File: src/rtl/mlp_ctrl_pkg.sv
`default_nettype none
// ============================================================================
//  Module   : mlp_ctrl_pkg
//  Purpose  : Shared definitions for the MLP control path (layer sequencer,
//             control pipeline and neuron buffer stages): default widths,
//             MAC pipeline drain depth and the layer-sequencer state encoding.
//  Revision : 1.0  - initial release
// ============================================================================
package mlp_ctrl_pkg;

    // Default neuron/input index width
    localparam int c_ADDR_W    = 12;
    // Default weight memory address width
    localparam int c_WADDR_W   = 16;
    // Default MAC pipeline depth (idle cycles before committing a result)
    localparam int c_DRAIN_CYC = 2;

    // Layer sequencer states, explicitly encoded in three bits
    typedef enum logic [2:0] {
        ST_IDLE  = 3'd0,
        ST_CLEAR = 3'd1,
        ST_ACCUM = 3'd2,
        ST_DRAIN = 3'd3,
        ST_WRITE = 3'd4,
        ST_DONE  = 3'd5
    } seq_state_t;

endpackage
`default_nettype wire

File: src/rtl/seq_counter.sv
`default_nettype none
// ============================================================================
//  Module   : seq_counter
//  Purpose  : Loadable up-counter with enable and a terminal-count flag.
//             Load has priority over enable. at_term compares the current
//             (registered) count against term_val.
//  Ports    : clk      - clock, posedge
//             reset    - synchronous active-high reset, count -> 0
//             load     - load load_val this cycle
//             load_val - value loaded
//             en       - increment this cycle (ignored when load is high)
//             term_val - terminal value for at_term
//             count    - current count
//             at_term  - count == term_val
//  Revision : 1.0  - initial release
// ============================================================================
module seq_counter #(
    parameter int WIDTH = 8
) (
    input  logic             clk,
    input  logic             reset,
    input  logic             load,
    input  logic [WIDTH-1:0] load_val,
    input  logic             en,
    input  logic [WIDTH-1:0] term_val,
    output logic [WIDTH-1:0] count,
    output logic             at_term
);

    logic [WIDTH-1:0] r_count;

    always_ff @(posedge clk) begin
        if (reset) begin
            r_count <= '0;
        end else if (load) begin
            r_count <= load_val;
        end else if (en) begin
            r_count <= r_count + 1'b1;
        end
    end

    assign count   = r_count;
    assign at_term = (r_count == term_val);

endmodule
`default_nettype wire

File: src/rtl/layer_sequencer.sv
`default_nettype none
// ============================================================================
//  Module   : layer_sequencer
//  Purpose  : Sequences one fully-connected MLP layer through the shared
//             multiply-accumulate unit. Per output neuron: clear the MU,
//             stream input/weight addresses with MAC enables, let the MAC
//             pipeline drain, then commit the neuron. Pulses done at the end.
//  Ports    : clk             - clock, posedge
//             reset           - synchronous active-high reset
//             start           - begin a layer (only honoured in IDLE)
//             cfg_num_in      - inputs per neuron (latched on start)
//             cfg_num_out     - neurons in layer (latched on start)
//             cfg_w_base      - first weight address (latched on start)
//             stall           - memory not ready, freezes accumulation
//             busy            - layer in progress
//             reset_mu        - clear MU accumulator
//             mac_en          - MU accumulates this cycle's operands
//             in_addr         - input activation index
//             weight_addr     - weight memory address
//             write_neuron    - commit MU result
//             out_neuron_addr - neuron index for the write
//             done            - one-cycle layer-complete pulse
//  Revision : 1.0  - initial release
// ============================================================================
module layer_sequencer
    import mlp_ctrl_pkg::*;
#(
    parameter int DRAIN_CYC = c_DRAIN_CYC,  // must be >= 1
    parameter int ADDR_W    = c_ADDR_W,
    parameter int WADDR_W   = c_WADDR_W
) (
    input  logic               clk,
    input  logic               reset,
    input  logic               start,
    input  logic [ADDR_W-1:0]  cfg_num_in,
    input  logic [ADDR_W-1:0]  cfg_num_out,
    input  logic [WADDR_W-1:0] cfg_w_base,
    input  logic               stall,
    output logic               busy,
    output logic               reset_mu,
    output logic               mac_en,
    output logic [ADDR_W-1:0]  in_addr,
    output logic [WADDR_W-1:0] weight_addr,
    output logic               write_neuron,
    output logic [ADDR_W-1:0]  out_neuron_addr,
    output logic               done
);

    localparam int c_DCNT_W = (DRAIN_CYC > 1) ? $clog2(DRAIN_CYC) : 1;
    localparam logic [c_DCNT_W-1:0] c_DRAIN_LAST = c_DCNT_W'(DRAIN_CYC - 1);

    // ------------------------------------------------------------------------
    // State and latched configuration
    // ------------------------------------------------------------------------
    seq_state_t         r_state;
    seq_state_t         w_state_nxt;

    logic [ADDR_W-1:0]  r_num_in;
    logic [ADDR_W-1:0]  r_num_out;
    logic [WADDR_W-1:0] r_wptr;

    // Registered outputs (in_addr is the input-index counter itself)
    logic               r_busy;
    logic               r_reset_mu;
    logic               r_mac_en;
    logic [WADDR_W-1:0] r_weight_addr;
    logic               r_write_neuron;
    logic [ADDR_W-1:0]  r_out_neuron_addr;
    logic               r_done;

    // Control decoded from the current state
    logic               w_accept;
    logic               w_issue;
    logic               w_i_load;
    logic               w_n_load;
    logic               w_n_en;
    logic               w_d_load;
    logic               w_d_en;

    // Counter views
    logic [ADDR_W-1:0]   w_i_cnt;
    logic                w_i_last;
    logic [ADDR_W-1:0]   w_n_cnt;
    logic                w_n_last;
    logic [c_DCNT_W-1:0] w_drain_cnt_unused;
    logic                w_d_last;

    // ------------------------------------------------------------------------
    // Counters: input index, neuron index, drain cycles.
    // The input counter doubles as in_addr: it is loaded to 0 only on the
    // edge that issues the first MAC, so it holds its last value elsewhere.
    // ------------------------------------------------------------------------
    seq_counter #(.WIDTH(ADDR_W)) u_in_cnt (
        .clk      (clk),
        .reset    (reset),
        .load     (w_i_load),
        .load_val ('0),
        .en       (w_issue),
        .term_val (r_num_in - 1'b1),
        .count    (w_i_cnt),
        .at_term  (w_i_last)
    );

    seq_counter #(.WIDTH(ADDR_W)) u_neuron_cnt (
        .clk      (clk),
        .reset    (reset),
        .load     (w_n_load),
        .load_val ('0),
        .en       (w_n_en),
        .term_val (r_num_out - 1'b1),
        .count    (w_n_cnt),
        .at_term  (w_n_last)
    );

    seq_counter #(.WIDTH(c_DCNT_W)) u_drain_cnt (
        .clk      (clk),
        .reset    (reset),
        .load     (w_d_load),
        .load_val ('0),
        .en       (w_d_en),
        .term_val (c_DRAIN_LAST),
        .count    (w_drain_cnt_unused),
        .at_term  (w_d_last)
    );

    // ------------------------------------------------------------------------
    // State register
    // ------------------------------------------------------------------------
    always_ff @(posedge clk) begin
        if (reset) begin
            r_state <= ST_IDLE;
        end else begin
            r_state <= w_state_nxt;
        end
    end

    // ------------------------------------------------------------------------
    // Next state and control. Outputs are registered from the next state, so
    // the decision made in a cycle is visible on the outputs the cycle after.
    // Stall is therefore sampled at the edge that would issue the next MAC;
    // the first MAC of a neuron is issued straight out of CLEAR.
    // ------------------------------------------------------------------------
    always_comb begin
        w_state_nxt = r_state;
        w_accept    = 1'b0;
        w_issue     = 1'b0;
        w_i_load    = 1'b0;
        w_n_load    = 1'b0;
        w_n_en      = 1'b0;
        w_d_load    = 1'b0;
        w_d_en      = 1'b0;

        case (r_state)
            ST_IDLE: begin
                if (start) begin
                    w_accept    = 1'b1;
                    w_n_load    = 1'b1;
                    w_state_nxt = (cfg_num_out == '0) ? ST_DONE : ST_CLEAR;
                end
            end
            ST_CLEAR: begin
                if (r_num_in == '0) begin
                    w_d_load    = 1'b1;
                    w_state_nxt = ST_DRAIN;
                end else begin
                    w_i_load    = 1'b1;
                    w_issue     = 1'b1;
                    w_state_nxt = ST_ACCUM;
                end
            end
            ST_ACCUM: begin
                // w_i_last means the last index is already on the outputs
                if (w_i_last) begin
                    w_d_load    = 1'b1;
                    w_state_nxt = ST_DRAIN;
                end else if (!stall) begin
                    w_issue     = 1'b1;
                end
            end
            ST_DRAIN: begin
                if (w_d_last) begin
                    w_state_nxt = ST_WRITE;
                end else begin
                    w_d_en      = 1'b1;
                end
            end
            ST_WRITE: begin
                if (w_n_last) begin
                    w_state_nxt = ST_DONE;
                end else begin
                    w_n_en      = 1'b1;
                    w_state_nxt = ST_CLEAR;
                end
            end
            ST_DONE: begin
                w_state_nxt = ST_IDLE;
            end
            default: begin
                w_state_nxt = ST_IDLE;
            end
        endcase
    end

    // ------------------------------------------------------------------------
    // Configuration latch, weight pointer and registered outputs.
    // The weight pointer runs contiguously across neurons, wrapping modulo
    // 2^WADDR_W, so neuron k starts at w_base + k*num_in.
    // ------------------------------------------------------------------------
    always_ff @(posedge clk) begin
        if (reset) begin
            r_num_in          <= '0;
            r_num_out         <= '0;
            r_wptr            <= '0;
            r_busy            <= 1'b0;
            r_reset_mu        <= 1'b0;
            r_mac_en          <= 1'b0;
            r_weight_addr     <= '0;
            r_write_neuron    <= 1'b0;
            r_out_neuron_addr <= '0;
            r_done            <= 1'b0;
        end else begin
            if (w_accept) begin
                r_num_in  <= cfg_num_in;
                r_num_out <= cfg_num_out;
                r_wptr    <= cfg_w_base;
            end else if (w_issue) begin
                r_wptr    <= r_wptr + 1'b1;
            end

            if (w_issue) begin
                r_weight_addr <= r_wptr;
            end

            if (w_state_nxt == ST_WRITE) begin
                r_out_neuron_addr <= w_n_cnt;
            end

            r_busy         <= (w_state_nxt != ST_IDLE);
            r_reset_mu     <= (w_state_nxt == ST_CLEAR);
            r_mac_en       <= w_issue;
            r_write_neuron <= (w_state_nxt == ST_WRITE);
            r_done         <= (w_state_nxt == ST_DONE);
        end
    end

    assign busy            = r_busy;
    assign reset_mu        = r_reset_mu;
    assign mac_en          = r_mac_en;
    assign in_addr         = w_i_cnt;
    assign weight_addr     = r_weight_addr;
    assign write_neuron    = r_write_neuron;
    assign out_neuron_addr = r_out_neuron_addr;
    assign done            = r_done;

endmodule
`default_nettype wire

File: config.mk
export PLATFORM = ihp-sg13g2
export DESIGN_NAME = layer_sequencer
export DESIGN_NICKNAME = d
export VERILOG_FILES = /design/src/rtl/mlp_ctrl_pkg.sv /design/src/rtl/seq_counter.sv /design/src/rtl/layer_sequencer.sv
export SDC_FILE = /design/constraint.sdc
export NUM_CORES = 1
export LEC_CHECK = 0
export BUFFER_PORTS_ARGS = -buffer_cell sg13g2_buf_2
export CAP_MARGIN = 40
export CORE_MARGIN = 30
export CORE_UTILIZATION = 40
export CTS_BUF_LIST = sg13g2_buf_4
export DETAILED_ROUTE_END_ITERATION = 16
export PLACE_DENSITY = 0.69
export SYNTH_ARGS = -nofsm -noshare
export SYNTH_HDL_FRONTEND = slang
export SYNTH_SLANG_ARGS = --single-unit
File: constraint.sdc
create_clock -name clk -period 1.95 [get_ports clk]
set_clock_uncertainty 0.15 [all_clocks]
set_input_delay 0.195 -clock clk [delete_from_list [all_inputs] [get_ports clk]]
set_output_delay 0.195 -clock clk [all_outputs]
set_load 0.02 [all_outputs]
==> results.py, run 1 <==
metrics = {
    "timing": {
        "setup_viol": 0,
        "fmax_mhz": 547.6,
        "fanout_violations": 1,
        "tightestPinTransition_ns": 0.2843,
        "fin_crit_ns": 1.826,
        "worst_slew_margin_rel": 0.8866,
        "fin_crit_sh": 0.9364,
        "slew_violations": 0,
        "finalHoldViolCount": 0,
        "holdWs_ns": 0.02524,
    },
    "grt": {
        "grt_usage": 0.06101,
        "antenna_found_initial": 0,
        "grt_pass1_wl_mm": 36.17,
        "grt_max_degree": 17,
        "first_global_vias": 5491,
        "grt_overflow": 0,
    },
    "worst_setup_path": {
        "reg2reg_slack_ns": 0.12,
        "end_kind": "register",
        "crit_chain": "nor4_2 -> buf_1 -> nand4_1 -> buf_2 -> and2_1 -> a21oi_2 -> or2_2 -> buf_2 -> nor4_2 -> mux2_1",
        "reg2regPathDepth": 10,
        "worstPathRequired_ns": 1.99,
        "critPathKind": "reg2reg",
        "r2r-start": "r_num_in[6]",
        "crit_path_top_delay_cell": "nor4_2",
        "cp.arrival_ns": 1.87,
        "r2r-end": "u_in_cnt.count[5]",
        "crit_fanout": 8,
        "slowest_delay_ns": 0.23,
        "critPathLaunchType": "register",
    },
    "yosys": {
        "yosys_warnings": 1,
        "yosys.area_share.simple": 0.2855,
        "yosysMostFrequentCell": "dfrbpq_1",
        "ys_seq_area_frac": 0.4471,
        "synthXorXnorAreaFrac": 0.02623,
        "synthTopCellsByCount": "dfrbpq_1, nand2_1, a21oi_1, nor2_1, nand3_1",
        "yosys.area.top_type": "dfrbpq_1",
        "yosys_register_bits": 101,
        "synthCells": 710,
        "synthFlopType": "dfrbpq_1",
        "synth_comb_area_leader": "simple AND/OR/NAND/NOR gates",
        "yosysUniqueCellTypes": 39,
        "syn-cell-area_mm2": 0.01107,
        "synth_compound_area_frac": 0.1118,
        "synth.top_cell.area_share": 0.4471,
        "muxShareOfSynthArea": 0.04279,
        "synth_area_per_cell_um2": 15.59,
        "ys_top_cells_by_area": "dfrbpq_1, nand2_1, a21oi_1",
    },
    "floorplan": {
        "top_level_ports": 89,
        "design.die.area_mm2": 0.05123,
        "tap_cells": 0,
        "dieWidth_um": 226.3,
        "fp.coreArea_mm2": 0.02699,
        "start_util": 0.4099,
        "rows": 43,
        "die_h_um": 226.3,
    },
    "finish": {
        "final_nets": 1001,
        "layout-drive-gt1-share": 0.1387,
        "ff_latch_area_mm2": 0.004950,
        "n_antenna_cell": 0,
        "area_growth_pct": 19.74,
        "fillCellCount": 1622,
        "multiInputGateArea_mm2": 0.005187,
    },
    "status": {
        "outcome": "finished with violations",
        "violations": "max-fanout violations",
    },
    "pwr": {
        "power_frac_clock": 0.186,
        "p_sw_mw": 0.8828,
        "power_density_mw_per_mm2": 331.8,
        "sw_frac_of_total": 0.2008,
        "vdd_drop_max_v": 0.006865,
        "intPower_mw": 3.513,
        "power_frac_comb": 0.136,
        "p_seq_frac": 0.678,
        "cellLeakagePower_nw": 908.8,
        "finalPower_mw": 4.397,
    },
    "clock_network": {
        "clock-sinks": 101,
        "cts_buffers": 17,
        "clk_pin_slew_worst_paths_ns": 0.06,
        "cts_buffer_depth": 2,
        "cts_htree_levels": 4,
        "cts_tree": "built",
        "root_buffer": "buf_4",
        "clk_latency_ns": 0.31,
    },
    "place": {
        "gp_congestion": 0.5166,
        "hpwl_mm": 18.17,
        "portBuffers": 88,
    },
    "detailed_routing": {
        "top_layer": "Metal4",
        "wl_metal3_mm": 9.427,
        "drc_errors": 0,
        "ant_nets": 0,
        "vias": 5439,
        "dr.pass1.iters": 7,
        "wl_mm": 23.18,
        "dr_wl_metal4_um": 702,
        "routedWlPerCell_um": 24.00,
        "wl_metal2_mm": 13.05,
        "viasPerCell": 5.630,
        "drt_iter0_drc": 252,
    },
    "job": {
        "cap_violations": 0,
    },
    "hold_path": {
        "min_to": "r_wptr[12]",
        "min_from": "cfg_w_base[12]",
        "hold_depth": 5,
        "hold_path_class": "in2reg",
    },
}
-- power groups by stage --
stage	Combinational [mW]	Clock, mW	Sequential, mW
after floorplan	0.427	0	3.01
after global placement	0.524	0	3.02
after detailed placement	0.533	0	3.02
after CTS	0.583	0.840	2.98
after global routing	0.671	0.917	2.99
final	0.599	0.816	2.98
-- worst max-delay path by stage --
| stage | cells past startpoint | end | start |
|---|---|---|---|
| after floorplan | 10 | u_neuron_cnt.count[9] | r_num_out[0] |
| after CTS | 8 | u_in_cnt.count[5] | r_num_in[8] |
| after global routing | 11 | r_wptr[3] | r_num_in[2] |
| after detailed placement | 8 | u_in_cnt.count[5] | r_num_in[8] |
| after global placement | 8 | u_in_cnt.count[5] | r_num_in[8] |
| final | 10 | u_in_cnt.count[5] | r_num_in[6] |
-- cell families after synthesis --
logic type                count (synthesis)
AOI/OAI and AO/OA                       128
xor gates and xnor gates                 20
buffers and inverters                    88
DFF                                     101
muxes                                    26
other                                     1
and+or+nand+nor                         346
-- final cells by class --
cell class	instances	share of cell area
Multi-Input combinational cell	520	0.3915
Clock inverter	11	0.004519
Timing Repair Buffer	196	0.1483
Inverter	20	0.008216
Sequential cell	101	0.3735
Tie cell	101	0.05532
Clock buffer	17	0.01862
-- flip-flops by register name (all words and copies together), names as in the netlist, 3 cells and up --
| name | count |
|---|---|
| weight_addr | 16 |
| r_wptr | 16 |
| out_neuron_addr | 12 |
| u_in_cnt.count | 12 |
| r_num_in | 12 |
| r_num_out | 12 |
| u_neuron_cnt.count | 12 |
| r_state | 3 |
-- what timing repair did --
item,in CTS,in global routing
hold buffers,39,0
setup endpoints to repair,0,40
resized for setup,0,10
hold endpoints to repair,39,0
setup buffers,0,6
-- through the flow --
| stage | cell area (um^2) | setup TNS, ns | worst slack [ns] | utilization | cells |
|---|---|---|---|---|---|
| after floorplan | 11790 | 0 | 0.3225 | - | 810 |
| after global placement | 12230 | 0 | 0.1217 | 0.4529 | 893 |
| after detailed placement | 12230 | 0 | 0.04155 | 0.4529 | 893 |
| after CTS | 13170 | 0 | 0.01312 | 0.4878 | 960 |
| after global routing | 13250 | -0.0007114 | -0.0007114 | 0.4909 | 966 |
| final | 13250 | 0 | 0.1240 | 0.4909 | 966 |
-- routing by layer --
| metal | global-route usage | vias to the layer above |
|---|---|---|
| Metal1 | - | 2929 |
| Metal2 | 0.1622 | 2408 |
| Metal3 | 0.08854 | 102 |
| Metal4 | 0.001533 | 0 |
| Metal5 | 0 | - |
-- cells in the final DEF, fill, tap and decap left out, types with 8 or more instances in the layout --
cell and instances:
a21oi_1 72, a221oi_1 8, and2_1 27, and3_1 9, and4_1 11, buf_1 59, buf_2 96, buf_4 19
dfrbpq_1 100, dlygate4sd3_1 39, inv_1 31, mux2_1 25, nand2_1 93, nand2b_1 16, nand3_1 44, nand4_1 16
nor2_1 47, nor2b_1 11, nor3_1 31, nor4_1 14, o21ai_1 38, tiehi 101, xnor2_1 13
-- critical path: cells and delay by family, from the launching register on --
kind / cells / cell delay (ns)
mux: 1 / 0.13
simple gates: 5 / 0.67
compound gates: 1 / 0.13
flops: 1 / 0.22
buf+inv: 3 / 0.40
No activity file was read; power rests on OpenSTA's default activity.
==> run 2, diff against run 1 <==
--- a/config.mk
+++ b/config.mk
@@ -5,7 +5,7 @@
 export SDC_FILE = /design/constraint.sdc
 export NUM_CORES = 1
 export LEC_CHECK = 0
-export BUFFER_PORTS_ARGS = -buffer_cell sg13g2_buf_2
+export BUFFER_PORTS_ARGS = -buffer_cell sg13g2_buf_1
 export CAP_MARGIN = 40
 export CORE_MARGIN = 30
 export CORE_UTILIZATION = 40
==> run 2 against run 1 <==
The run still ends with max-fanout violations unresolved; worst hold slack gained 0.025 ns; first-iteration DRC count up 17%; critical path type unchanged; critical endpoint is now weight_addr[5]; largest cell class unchanged; fmax is 0.14% higher.
==> results.py, run 2 (synthesized netlist as in run 1, its figures left out) <==
metrics = {
    "finish": {
        "stdcell_area_mm2": 0.01311,
        "final_cell_mix": "buf_1, dfrbpq_1, tiehi, nand2_1, a21oi_1",
        "layout-drive-gt1-share": 0.03926,
        "n_antenna_cell": 0,
        "area_growth_pct": 18.50,
        "final_cells": 968,
        "final_common_cell": "buf_1",
        "final_nets": 1003,
    },
    "clock_network": {
        "cts_buffers": 17,
        "cts_buffer_depth": 2,
        "cts_tree": "built",
        "root_buffer": "buf_4",
        "cts_htree_levels": 4,
        "clk_pin_slew_worst_paths_ns": 0.05,
        "clock-sinks": 101,
        "clk_latency_ns": 0.31,
    },
    "grt": {
        "grt_usage": 0.06015,
        "antenna_found_initial": 0,
        "grt_max_degree": 17,
        "grt_overflow": 0,
        "first_global_vias": 5471,
        "grt_pass1_wl_mm": 35.51,
    },
    "worst_setup_path": {
        "cp.arrival_ns": 1.86,
        "crit_buf_inv": 2,
        "slowest_delay_ns": 0.24,
        "crit_path_top_delay_cell": "dfrbpq_1",
        "worstPathRequired_ns": 1.98,
        "crit_chain": "or3_1 -> nor3_1 -> mux2_1 -> nor4_2 -> and3_2 -> buf_8 -> buf_1 -> o21ai_1 -> a21oi_1",
        "reg2reg_slack_ns": 0.13,
        "crit_fanout": 8,
        "critPathKind": "reg2reg",
        "critical-path-top-delay-family": "simple AND/OR/NAND/NOR gates",
        "end_kind": "register",
        "critPathLaunchType": "register",
    },
    "detailed_routing": {
        "viasPerCell": 5.632,
        "routedWlPerCell_um": 23.63,
        "drc_errors": 0,
        "ant_nets": 0,
        "vias": 5452,
        "wl_mm": 22.87,
        "drt_iter0_drc": 295,
        "dr.pass1.iters": 4,
    },
    "floorplan": {
        "fp.coreArea_mm2": 0.02699,
        "start_util": 0.4099,
        "rows": 43,
        "design.die.area_mm2": 0.05123,
        "tap_cells": 0,
        "dieWidth_um": 226.3,
        "top_level_ports": 89,
        "die_h_um": 226.3,
    },
    "pwr": {
        "finalPower_mw": 4.371,
        "vdd_drop_max_v": 0.003187,
        "power_density_mw_per_mm2": 333.4,
        "cellLeakagePower_nw": 916.8,
    },
    "timing": {
        "worst_slew_margin_rel": 0.8922,
        "fin_setup_tns_ns": 0,
        "fin_crit_sh": 0.9351,
        "slew_violations": 0,
        "fanout_violations": 1,
        "fmax_mhz": 548.4,
        "rsz0062_at_grt": "yes",
        "setup_viol": 0,
        "finalHoldViolCount": 0,
        "tightestPinTransition_ns": 0.2703,
        "fin_crit_ns": 1.823,
    },
    "status": {
        "outcome": "finished with violations",
        "violations": "max-fanout violations",
    },
    "hold_path": {
        "hold_path_class": "in2reg",
    },
    "place": {
        "place_area_mm2": 0.01213,
        "dpl.cell_count": 898,
        "gp_congestion": 0.5175,
        "portBuffers": 88,
        "hpwl_mm": 18.12,
    },
    "job": {
        "cap_violations": 0,
    },
}
## run 2: cell count changes in the layout (fill, tap and decap cells not counted), sizes merged
| cell | delta |
|---|---|
| dlygate4sd3 | +2 |
## run 2: metrics by stage
| step | hold slack [ns] | util | setup WS, ns |
|---|---|---|---|
| after floorplan | 0.1355 | - | 0.3225 |
| after global placement | 0.1360 | 0.4493 | 0.1542 |
| after detailed placement | 0.1416 | 0.4493 | 0.1024 |
| after CTS | 0.02082 | 0.4855 | 0.07551 |
| after global routing | 0.01581 | 0.4858 | -0.001428 |
| final | 0.05025 | 0.4858 | 0.1265 |
## run 2: routing by layer
metal	vias to the layer above	track usage	share of wire	wire, um
Metal1	2937	-	-	-
Metal2	2401	0.1594	0.57	13010
Metal3	114	0.08887	0.41	9336
Metal4	0	0	0.023	528
Metal5	-	0	0	0
## run 2: worst register-to-register path: cells and delay by family (launching register included)
| kind | cells | stage delay (ns) |
|---|---|---|
| DFF | 1 | 0.24 |
| muxes | 1 | 0.20 |
| and+or+nand+nor | 4 | 0.69 |
| buffers and inverters | 2 | 0.26 |
| AOI/OAI and AO/OA | 2 | 0.17 |
## run 2: final cells by class
| type | count | area [um^2] |
|---|---|---|
| fill | 1631 | 13880 |
| clock buffer | 17 | 246.8 |
| multi-input combinational | 520 | 5160 |
| timing repair buffer | 198 | 1856 |
| tie | 101 | 733.0 |
| sequential | 101 | 4948 |
| inverter | 20 | 108.9 |
| clock inverter | 11 | 59.88 |
## run 2: worst paths after layout
path | startpoint | end | depth (start not counted)
worst max register to register | r_num_in[1] | weight_addr[5] | 9
worst max-delay path | r_num_in[1] | weight_addr[5] | 9
worst min-delay path | cfg_w_base[15] | r_wptr[15] | 4
worst min register to register | out_neuron_addr[2] | out_neuron_addr[2] | 2
## run 2: power breakdown
group / internal (mW) / total [mW] / switching (mW)
registers: 2.92 / 2.98 / 0.0605
clock network: 0.336 / 0.804 / 0.467
logic: 0.249 / 0.590 / 0.341
total: 3.50 / 4.37 / 0.869
## run 2: repair_timing
action | CTS | global route
resized for setup | 0 | 1
hold buffers | 41 | 0
setup buffers | 0 | 1
setup endpoints to repair | 0 | 21
endpoints found under the hold margin | 41 | 0
==> run 3, diff against run 2 <==
--- a/config.mk
+++ b/config.mk
@@ -5,13 +5,14 @@
 export SDC_FILE = /design/constraint.sdc
 export NUM_CORES = 1
 export LEC_CHECK = 0
+export ABC_AREA = 1
 export BUFFER_PORTS_ARGS = -buffer_cell sg13g2_buf_1
 export CAP_MARGIN = 40
 export CORE_MARGIN = 30
 export CORE_UTILIZATION = 40
 export CTS_BUF_LIST = sg13g2_buf_4
 export DETAILED_ROUTE_END_ITERATION = 16
-export PLACE_DENSITY = 0.69
+export PLACE_DENSITY_LB_ADDON = 0.12
 export SYNTH_ARGS = -nofsm -noshare
 export SYNTH_HDL_FRONTEND = slang
 export SYNTH_SLANG_ARGS = --single-unit
==> constraint.sdc (replaced) <==
create_clock -name clk -period 1.95 [get_ports clk]
set_clock_uncertainty 0.15 [all_clocks]
set_input_delay 0.195 -clock clk [delete_from_list [all_inputs] [get_ports clk]]
set_output_delay 0.195 -clock clk [all_outputs]
set_load 0.1 [all_outputs]
==> run 3 against run 2 <==
Worst setup slack got worse by 0.22 ns; clock power is 1% higher; the flow finishes with violations (max-fanout violations, negative setup slack); global-route usage rose by 0.065 points.
==> results.py, run 3 <==
metrics = {
    "timing": {
        "fanout_violations": 1,
        "setup_ws_ns": -0.09347,
        "fmax_mhz": 489.4,
        "rsz0062_at_grt": "yes",
        "slew_violations": 0,
        "fin_crit_ns": 2.043,
        "setup_viol": 43,
        "fin_crit_sh": 1.048,
        "tightestPinTransition_ns": 0.4502,
        "holdWs_ns": 0.02973,
        "worst_slew_margin_rel": 0.8205,
        "finalHoldViolCount": 0,
    },
    "detailed_routing": {
        "drt_iter0_drc": 160,
        "drc_errors": 0,
        "ant_nets": 0,
        "dr.pass1.iters": 4,
        "viasPerCell": 5.105,
        "routedWlPerCell_um": 21.60,
        "vias": 5125,
        "wl_mm": 21.69,
    },
    "yosys": {
        "synth.top_cell.area_share": 0.4863,
        "synth_area_per_cell_um2": 14.68,
        "yosys.area.top_type": "dfrbpq_1",
        "yosys_register_bits": 101,
        "ys_top_cells_by_area": "dfrbpq_1, nand2_1, a21oi_1",
        "yosysUniqueCellTypes": 30,
        "ys_seq_area_frac": 0.4863,
        "synthTopCellsByCount": "nand2_1, dfrbpq_1, nor2_1, a21oi_1, inv_1",
        "synthCells": 693,
        "synthFlopType": "dfrbpq_1",
        "syn-cell-area_mm2": 0.01018,
        "yosysMostFrequentCell": "nand2_1",
        "yosys_warnings": 1,
    },
    "grt": {
        "antenna_found_initial": 0,
        "first_global_vias": 5329,
        "grt_usage": 0.06079,
        "grt_max_degree": 17,
        "grt_pass1_wl_mm": 33.82,
        "grt_overflow": 0,
    },
    "clock_network": {
        "cts_buffers": 17,
        "clk_latency_ns": 0.31,
        "clock-sinks": 101,
        "cts_htree_levels": 4,
        "root_buffer": "buf_4",
        "clk_pin_slew_worst_paths_ns": 0.05,
        "cts_tree": "built",
        "cts_buffer_depth": 2,
    },
    "floorplan": {
        "tap_cells": 0,
        "design.die.area_mm2": 0.04818,
        "start_util": 0.4034,
        "die_h_um": 219.5,
        "dieWidth_um": 219.5,
        "fp.coreArea_mm2": 0.02522,
        "rows": 42,
        "top_level_ports": 89,
    },
    "finish": {
        "layout-drive-gt1-share": 0.1484,
        "final_common_cell": "buf_1",
        "final_nets": 1039,
        "final_cells": 1004,
        "n_antenna_cell": 0,
        "multiInputGateArea_mm2": 0.004674,
        "fillCellCount": 1556,
        "final_cell_mix": "buf_1, tiehi, dfrbpq_1, nand2_1, inv_1",
        "ff_latch_area_mm2": 0.004959,
        "area_growth_pct": 29.39,
    },
    "status": {
        "outcome": "finished with violations",
        "violations": "max-fanout violations, negative setup slack",
    },
    "worst_setup_path": {
        "slowest_delay_ns": 0.20,
        "worstPathRequired_ns": 1.97,
        "crit_path_top_delay_cell": "dfrbpq_2",
        "critPathKind": "reg2reg",
        "crit_chain": "nor2_2 -> nand3_1 -> buf_2 -> nor2_2 -> nand2_1 -> buf_1 -> nand2_1 -> xnor2_1 -> nor2_1 -> nand2_1 -> nor2_1 -> nand2_1 -> nor2_1 -> nand3_1 -> nand2_2 -> nand2_2 -> inv_4 -> buf_8 -> nor2_1 -> nor3_1",
        "end_kind": "register",
        "critPathLaunchType": "register",
        "crit_fanout": 8,
        "cp.arrival_ns": 2.06,
    },
    "pwr": {
        "vdd_drop_max_v": 0.007432,
        "power_density_mw_per_mm2": 384.3,
        "cellLeakagePower_nw": 798.0,
    },
    "place": {
        "dpl.cell_count": 926,
        "portBuffers": 88,
        "hpwl_mm": 16.99,
        "gp_congestion": 0.5167,
    },
    "hold_path": {
        "hold_path_class": "in2reg",
    },
    "job": {
        "cap_violations": 0,
    },
}
[run 3: cell types whose count changed in the layout (fill, tap and decap cells not counted), sizes merged, moves of 25 or more]
cell,change
and2,-25
inv,+48
mux2,-26
nand2,+34
nand3,-27
nor2,+53
[run 3: layer usage]
layer	wire, um	GRT usage	vias up	part of all wire
Metal5	24	0	-	0.0011
Metal4	485	0.0004528	3	0.022
Metal3	9039	0.09713	79	0.42
Metal2	12140	0.1513	2208	0.56
Metal1	-	-	2835	-
[run 3: critical path: cells and delay by family (launching register included)]
kind	cells	cell delay [ns]
xor gates and xnor gates	1	0.06
buffers and inverters	4	0.38
DFF	1	0.20
and+or+nand+nor	15	1.13
[run 3: final timing paths]
kind                                             from                    end  slack, ns  depth (start not counted)
worst min-delay path                            start               reset_mu       0.03                          3
worst max-delay path                      r_num_in[1]         weight_addr[6]      -0.09                         20
worst max register to register            r_num_in[1]         weight_addr[6]      -0.09                         20
worst min register to register  u_neuron_cnt.count[5]  u_neuron_cnt.count[5]       0.16                          2
[run 3: area by class of cell]
class,instances,area share
flip-flops and latches,101,0.3767
multi-input cells,492,0.3550
repair buffers,214,0.1596
tie cells,101,0.05568
inverters,68,0.02977
clock buffers,17,0.01874
clock inverters,11,0.004548
[run 3: where the power goes]
group          internal, mW  switching (mW)
clock network         0.336           0.476
registers              3.02          0.0826
logic                 0.444           0.703
[run 3: cells by family after synthesis]
family          after synthesis  share of synthesized area
compound gates              131                     0.1180
buf+inv                      99                    0.07917
flops                       101                     0.4863
other cells                   1                  0.0007133
simple gates                326                     0.2659
xor+xnor                     35                    0.04993
[run 3: timing repair]
item | in CTS | in global routing
setup buffers | 8 | 11
gates resized for setup | 22 | 66
endpoints found under the hold margin | 32 | 2
hold buffers | 32 | 2
setup endpoints to repair | 53 | 61
pin swaps | 7 | 15
gates cloned | 0 | 0
[run 3: per-stage QoR]
step           setup WS, ns  total power, mW  instance area (um^2)  utilization    TNS, ns
2_1_floorplan     -0.003024            3.920                 10910            -  -0.003024
3_3_place_gp      -0.001305            4.109                 11790       0.4673  -0.001305
3_5_place_dp       -0.07826            4.129                 11790       0.4673     -1.670
4_1_cts            -0.03600            5.029                 12760       0.5059    -0.8206
5_1_grt             -0.2762            5.305                 13170       0.5219     -10.84
6_report           -0.09347            5.060                 13170       0.5219     -2.072
